`src/rtl/bcd_display_scheduler.sv`:
```
// Time-multiplexed scheduler feeding one shared BCD-to-7-segment decoder.
// It scans DIGITS positions with a blank gap before each digit and applies leading-zero and invalid-code blanking.
module bcd_display_scheduler #(
  parameter int DIGITS    = 4,
  parameter int PRESCALE  = 50000,
  parameter int BLANK_GAP = 2
) (
  input  logic                  clk,
  input  logic                  rst_a_p,
  input  logic                  enable,
  input  logic                  load,
  input  logic [4*DIGITS-1:0]   bcd_in,
  input  logic                  lz_blank,
  output logic [3:0]            bcd_out,
  output logic                  dec_blank,
  output logic [DIGITS-1:0]     digit_sel,
  output logic                  frame_done,
  output logic                  invalid_bcd
);

  localparam int MAXC = (PRESCALE > BLANK_GAP) ? PRESCALE : BLANK_GAP;
  localparam int CW   = $clog2(MAXC + 1);
  localparam int PW   = (DIGITS > 1) ? $clog2(DIGITS) : 1;

  typedef enum logic [1:0] {IDLE, GAP, SHOW} state_t;

  state_t                  state, nxt_state;
  logic [PW-1:0]           ptr, nxt_ptr;
  logic [CW-1:0]           cnt, nxt_cnt;
  logic [DIGITS-1:0][3:0]  pending, active, nxt_active;
  logic [DIGITS-1:0]       bad, nxt_bad, nxt_blank;
  logic                    wrap;

  always_comb begin
    nxt_state  = state;
    nxt_ptr    = ptr;
    nxt_cnt    = cnt;
    nxt_active = active;
    wrap       = 1'b0;
    case (state)
      IDLE: begin
        if (load) nxt_active = bcd_in;
        if (enable) begin
          nxt_state = GAP;
          nxt_ptr   = '0;
          nxt_cnt   = '0;
        end
      end
      GAP: begin
        if (!enable) begin
          nxt_state = IDLE;
          nxt_ptr   = '0;
          nxt_cnt   = '0;
        end else if (cnt == CW'(BLANK_GAP - 1)) begin
          nxt_state = SHOW;
          nxt_cnt   = '0;
        end else begin
          nxt_cnt = cnt + CW'(1);
        end
      end
      SHOW: begin
        if (!enable) begin
          nxt_state = IDLE;
          nxt_ptr   = '0;
          nxt_cnt   = '0;
        end else if (cnt == CW'(PRESCALE - 1)) begin
          nxt_state = GAP;
          nxt_cnt   = '0;
          if (ptr == PW'(DIGITS - 1)) begin
            // Frame boundary: the only point where displayed data may change.
            nxt_ptr    = '0;
            wrap       = 1'b1;
            nxt_active = load ? bcd_in : pending;
          end else begin
            nxt_ptr = ptr + PW'(1);
          end
        end else begin
          nxt_cnt = cnt + CW'(1);
        end
      end
      default: begin
        nxt_state = IDLE;
        nxt_ptr   = '0;
        nxt_cnt   = '0;
      end
    endcase
  end

  // Leading zeros: scan from the top nibble down; digit 0 is never suppressed.
  always_comb begin
    logic zero_run;
    zero_run = 1'b1;
    bad      = '0;
    nxt_bad  = '0;
    nxt_blank = '0;
    for (int i = DIGITS - 1; i >= 0; i--) begin
      bad[i]       = (active[i] > 4'd9);
      nxt_bad[i]   = (nxt_active[i] > 4'd9);
      zero_run     = zero_run & (nxt_active[i] == 4'd0);
      nxt_blank[i] = nxt_bad[i] | (lz_blank & (i != 0) & zero_run);
    end
  end

  always_ff @(posedge clk) begin
    if (rst_a_p) begin
      state       <= IDLE;
      ptr         <= '0;
      cnt         <= '0;
      pending     <= '0;
      active      <= '0;
      bcd_out     <= '0;
      dec_blank   <= 1'b1;
      digit_sel   <= '0;
      frame_done  <= 1'b0;
      invalid_bcd <= 1'b0;
    end else begin
      state       <= nxt_state;
      ptr         <= nxt_ptr;
      cnt         <= nxt_cnt;
      active      <= nxt_active;
      if (load) pending <= bcd_in;
      frame_done  <= wrap;
      invalid_bcd <= |bad;
      case (nxt_state)
        GAP: begin
          bcd_out   <= nxt_active[nxt_ptr];
          dec_blank <= 1'b1;
          digit_sel <= '0;
        end
        SHOW: begin
          bcd_out   <= nxt_active[nxt_ptr];
          dec_blank <= nxt_blank[nxt_ptr];
          digit_sel <= DIGITS'(1) << nxt_ptr;
        end
        default: begin
          bcd_out   <= '0;
          dec_blank <= 1'b1;
          digit_sel <= '0;
        end
      endcase
    end
  end

endmodule

```
`config.mk`:
```
export PLATFORM = ihp-sg13g2
export DESIGN_NAME = bcd_display_scheduler
export DESIGN_NICKNAME = d
export VERILOG_FILES = /design/src/rtl/bcd_display_scheduler.sv
export SDC_FILE = /design/constraint.sdc
export NUM_CORES = 1
export LEC_CHECK = 0
export ABC_AREA = 1
export BUFFER_PORTS_ARGS = -buffer_cell sg13g2_buf_2
export CORE_MARGIN = 20
export CORE_UTILIZATION = 30
export CTS_CLUSTER_DIAMETER = 100
export DETAILED_ROUTE_END_ITERATION = 16
export MAX_ROUTING_LAYER = Metal4
export PLACE_DENSITY_LB_ADDON = 0.05
export SYNTH_ARGS = -nofsm -noshare
export SYNTH_HDL_FRONTEND = slang
export SYNTH_SLANG_ARGS = --single-unit
```
`constraint.sdc`:
```
create_clock -name clk -period 1.75 [get_ports clk]
set_input_delay 0.175 -clock clk [delete_from_list [all_inputs] [get_ports clk]]
set_output_delay 0.175 -clock clk [all_outputs]
set_load 0.03 [all_outputs]
```
---- After elaboration in Yosys (flattened, before gate mapping) ----
Index checks and enable logic that the tools add are counted.
storage, ports and cells
  flip-flop bits (word level) ............. 63
  input port bits ......................... 21
  logic and storage cells ................. 87
operators by class
  add/sub/neg operators ................... 2
  magnitude comparators ................... 9
  equality and inequality tests ........... 8
  shift operators ......................... 1
  multiplexer cells ....................... 29
  bitwise gates (word level) .............. 13
  reductions and logical operators ........ 9
operator list
  cell                   number
  $mux 16                10
  $pmux 16 s3            1
  $gt 4x4->1 const B     8
  $pmux 16 s2            1
  $mux 2                 10
  $add 16x1->16 const B  1
  $eq 16x1->1 const B    1
  $eq 16x16->1 const B   1
  $logic_not 4->1        3
  $pmux 2 s3             2
  $bmux 4 s2             1
  $reduce_or 4->1        2
  $eq 2x2->1 const B     3
  $reduce_or 2->1        3
  $and 1x1->1            5
  $not 1->1              5
  $eq 2x1->1 const B     2
  $mux 4                 1
  $shl 1x2->4 const A    1
  $lt 2x3->1 const B     1
  $or 1x1->1             3
  $add 2x1->2 const B    1
  $bmux 1 s2             1
  $logic_not 2->1        1
  2 further kinds        3

---- Depth between registers and ports, before layout ----
  depth after elaboration ................. 12
  depth in mapped cells ................... 18

---- Worst setup path before layout ----
OpenSTA, ideal clock, no wires.
  kind .................................... register -> register
  start point ............................. reg cnt[1]
  end point ............................... reg dec_blank
  library setup time ...................... 0.120 ns
  arrival time ............................ 1.236 ns
  slack ................................... 0.394 ns
  stages on the path, launching flop included .. 16
  clock period less this slack ............ 1.356 ns
  path through ............................ dfrbpq_1 > nand2_2 > nor2_2 > inv_2 > nor2_2 > nand3_1 > buf_4 > buf_4 > nor2b_1 > nor3_1 > nor2b_1 > nand3_1 > nor2_1 > nand2_1 > nor2b_1 > nor2_1
on the way
  cells in the longest elaborated chain, start to end .. 11
  elaborated cells between the ends (all ways) .. 33
  those cells by class .................... order compare (4); eq/ne (3); mux (13); bitwise (9); reduce/logical (4)
ends and longest elaborated chain
  item                          line  source
  start, declared               29    logic [CW-1:0] cnt, nxt_cnt;
  start signal, assigned        119   cnt <= nxt_cnt;
  $eq 16x16->1                  66    end else if (cnt == CW'(PRESCALE - 1)) begin
  $mux 16                       66
  $mux 16                       62    if (!enable) begin
  $pmux 16 s2                   40    case (state)
  $logic_not 4->1               99    zero_run = zero_run & (nxt_active[i] == 4'd0);
  $and 1x1->1 (2 in series)     99
  $and 1x1->1                   100   nxt_blank[i] = nxt_bad[i] | (lz_blank & (i != 0) & zero_run);
  $or 1x1->1                    100
  $bmux 1 s2                    132   dec_blank <= nxt_blank[nxt_ptr];
  $mux 1 (not written as such)  132
  end signal, assigned          132
  end, declared                 15    output logic dec_blank,
Several ways; a longest one is shown, not always the timed one. The select of a mux whose other input is x is not followed.
A chain may end at the register's enable or synchronous reset.

---- Final worst setup path ----
  start point ............................. reg cnt[4]
  end point ............................... reg bcd_out[1]
on the way
  cells in the longest elaborated chain, start to end .. 8
  elaborated cells between the ends (all ways) .. 20
  those cells by class .................... eq/ne (4); mux (13); bitwise (1); reduce/logical (2)
ends and longest elaborated chain
  item                                                line    source
  $eq 16x16->1 / $eq 16x1->1 (equally long branches)  66, 54
  $mux 2, on equally long branches                    66, 54
  $mux 2, on equally long branches                    62, 50
  $pmux 2 s3                                          40
  $eq 2x2->1 / $eq 2x1->1 (equally long branches)     124     case (nxt_state)
  $reduce_or 2->1 (no source line)                    --
  $not 1->1 (no source line)                          --
  $reduce_or 2->1 (no source line)                    --
  end signal, assigned                                126     bcd_out <= nxt_active[nxt_ptr];
  end signal, assigned                                131     bcd_out <= nxt_active[nxt_ptr];
  end, declared                                       14      output logic [3:0] bcd_out,
Several ways; a longest one is shown, not always the timed one. The select of a mux whose other input is x is not followed.

==> results.json <==
{
  "seqCellArea_um2": 3090,
  "final_hold_viol_count": 0,
  "nFillCells": 1332,
  "path_cells": "nor2_1 > nand2_1 > nor2_2 > nand3_1 > nor2_2 > nand3_1 > nand2_1 > nand2_2 > buf_1 > nand2_1 > nand3_1 > a21oi_1",
  "synthCells": 466,
  "swShare": 0.167,
  "coreArea_um2": 20300,
  "maxCapViolCount": 0,
  "outcome": "finished, violations left",
  "grt_pass1_vias": 3471,
  "clk_path_buf_depth": 2,
  "period_needed_ps": 1580,
  "yosys.area.top_type": "dfrbpq_1",
  "synth_seq_area_share": 0.483,
  "clk_latency_ps": 290,
  "syn_area_per_cell_um2": 13.7,
  "instances_no_fill": 607,
  "ys_top_cells_by_area": "dfrbpq_1 48%, nand2_1 9.6%, nor2_1 7.9%",
  "synth_seq_cells": 63,
  "grt_max_degree": 17,
  "clk_pin_slew_ps": 30,
  "setup_violations": 0,
  "route.detailed.drc": 0,
  "antenna_found_initial": 0,
  "critical_path_required_ps": 1910,
  "yosys_warnings": 1,
  "initial_core_util": 0.314,
  "n_antenna_cell": 0,
  "drt_pass1_iterations": 4,
  "gp_congestion": 0.594,
  "gr-usage-all-layers": 0.0781,
  "final_nets": 629,
  "power_frac_comb": 0.055,
  "num_io_pins": 32,
  "slowest_delay_ps": 190,
  "drv_slew": 0,
  "hold_ws_ps": 80.0,
  "htree_levels": 4,
  "nWellTaps": 0,
  "fin_area_um2": 8130,
  "clkPwrFrac": 0.457,
  "ir_drop_v": 0.00502,
  "die_x_um": 186,
  "num_vias": 3185,
  "crit_fanout": 7,
  "drive_above_1_share": 0.148,
  "antenna_left": 0,
  "clock-sinks": 63,
  "place_area_um2": 7210,
  "root_buffer": "buf_8",
  "r2r_setup_slack_ps": 170,
  "ys.flop_type": "dfrbpq_1",
  "slew_headroom": 0.899,
  "io_buffer_count": 31,
  "seq_power_share": 0.488,
  "grt.overflow.total": 0,
  "placed_cells": 575,
  "grt_pass1_wl_um": 21400,
  "crit_type": "reg2reg",
  "dpl.hpwl_um": 10900,
  "violations": "max-fanout violations",
  "critPathLaunchType": "flip-flop",
  "die_h_um": 186,
  "skew_ps": 2.18,
  "rsz0062_at_grt": "yes",
  "vias_per_cell": 5.25,
  "syn_area_um2": 6400,
  "placementRows": 37,
  "power_leakage_nw": 795,
  "cts_buffers": 17,
  "finalCritPeriodShare": 0.904,
  "internal-power_mw": 3.45,
  "cp_slowest_cell": "dfrbpq_1",
  "yosys.area.top_type_share": 0.483,
  "wl_per_cell_um": 22.5,
  "p_sw_uw": 689,
  "fmax_mhz": 632,
  "drv_fanout": 1,
  "multi_input_area_um2": 2840,
  "cp.arrival_ps": 1750,
  "powerDensity_nw_per_um2": 509,
  "yosys.cell_types.count": 28,
  "min_path_type": "in2reg",
  "tightestPinTransition_ps": 254,
  "die-area_um2": 34600,
  "cts_tree": "built",
  "synthToLayoutAreaGrowth_pct": 27.1,
  "cp-end-kind": "flip-flop",
  "routed_wl_um": 13600,
  "drt_iter0_markers": 76
}
-- state kept, by name, summed over array words and instances, names as in the netlist --
signal,flops
active,16
bcd_out,4
cnt,16
dec_blank,1
digit_sel,4
frame_done,1
invalid_bcd,1
pending,16
ptr,2
state,2
-- repair_timing --
item	in CTS	in global routing
hold buffers	0	0
setup buffers	0	14
resized for setup	0	12
endpoints found under the setup margin	0	5
-- cell type report --
class,count,area share
sequential,63,0.380
clock buffer,17,0.0921
timing repair buffer,78,0.0821
multi-input combinational,327,0.350
inverter,58,0.0397
tie,63,0.0562
clock inverter,1,0.000669
-- cell families (layout without fill, tap and decap cells) --
group / after synthesis / in the layout / share of synthesized area
simple gates: 249 / 249 / 0.320
other cells: 1 / 63 / 0.00113
buf+inv: 75 / 154 / 0.0772
flops: 63 / 63 / 0.483
compound gates: 77 / 77 / 0.117
xor+xnor: 1 / 1 / 0.00227
-- cell usage after synthesis (2+ instances only) --
cell and instances:
a21oi_1 40, nor3_1 12, inv_2 4, dfrbpq_1 63
a22oi_1 16, nor2b_2 2, nand2_2 10, a21oi_2 2
buf_1 11, nor2_2 7, nand3_1 31, and2_1 5
nand4_1 5, nor2_1 70, nand2_1 85, inv_1 54
nor3_2 2, nor2b_1 11, buf_4 4, a221oi_1 2
nand2b_1 7, o21ai_1 17
-- critical path: cells and delay by family (launching register included) --
| family | cells | cell delay, ps |
|---|---|---|
| compound gates | 1 | 90 |
| buf+inv | 1 | 120 |
| simple gates | 10 | 1030 |
| flops | 1 | 190 |
-- cells in the final DEF, fill, tap and decap left out --
cell,count
a21oi_1,39
a21oi_2,3
a221oi_1,2
a22oi_1,16
and2_1,5
and3_1,1
buf_1,41
buf_16,16
buf_2,34
buf_4,1
buf_8,3
dfrbpq_1,63
inv_1,55
inv_2,4
nand2_1,82
nand2_2,13
nand2b_1,7
nand3_1,31
nand4_1,5
nor2_1,66
nor2_2,11
nor2b_1,10
nor2b_2,3
nor3_1,12
nor3_2,2
nor4_1,1
o21ai_1,17
tiehi,63
xnor2_1,1
-- stage by stage --
| stage | total power [mW] | setup slack, ps | TNS [ps] | util |
|---|---|---|---|---|
| 6_report | 4.14 | 168 | 0 | 0.400 |
| 2_1_floorplan | 2.18 | 394 | 0 | - |
| 5_1_grt | 4.29 | -22.0 | -31.5 | 0.400 |
| 4_1_cts | 4.17 | 73.9 | 0 | 0.391 |
| 3_3_place_gp | 2.26 | 104 | 0 | 0.354 |
| 3_5_place_dp | 2.26 | 89.8 | 0 | 0.354 |
-- routing by layer --
layer	global-route usage	routed length [um]	vias up	share of wire
Metal1	-	-	1773	-
Metal2	0.118	6410	1391	0.47
Metal3	0.108	7100	21	0.52
Metal4	0	122	0	0.0090
Metal5	-	0	-	0
-- worst paths after layout --
| path | end | from | depth (start not counted) |
|---|---|---|---|
| setup / recovery | bcd_out[1] | cnt[4] | 12 |
| hold / removal | cnt[8] | rst_a_p | 2 |
| setup reg to reg | bcd_out[1] | cnt[4] | 12 |
| hold reg to reg | pending[7] | pending[7] | 2 |
-- power groups by stage --
stage / clock, mW / sequential (mW) / combinational [mW]
after floorplan: 0 / 2.03 / 0.144
after global placement: 0 / 2.03 / 0.226
after detailed placement: 0 / 2.03 / 0.224
after CTS: 1.93 / 2.02 / 0.225
after global routing: 2.00 / 2.02 / 0.263
final: 1.89 / 2.02 / 0.228
Note: power is estimated with default switching activity, not from simulation.
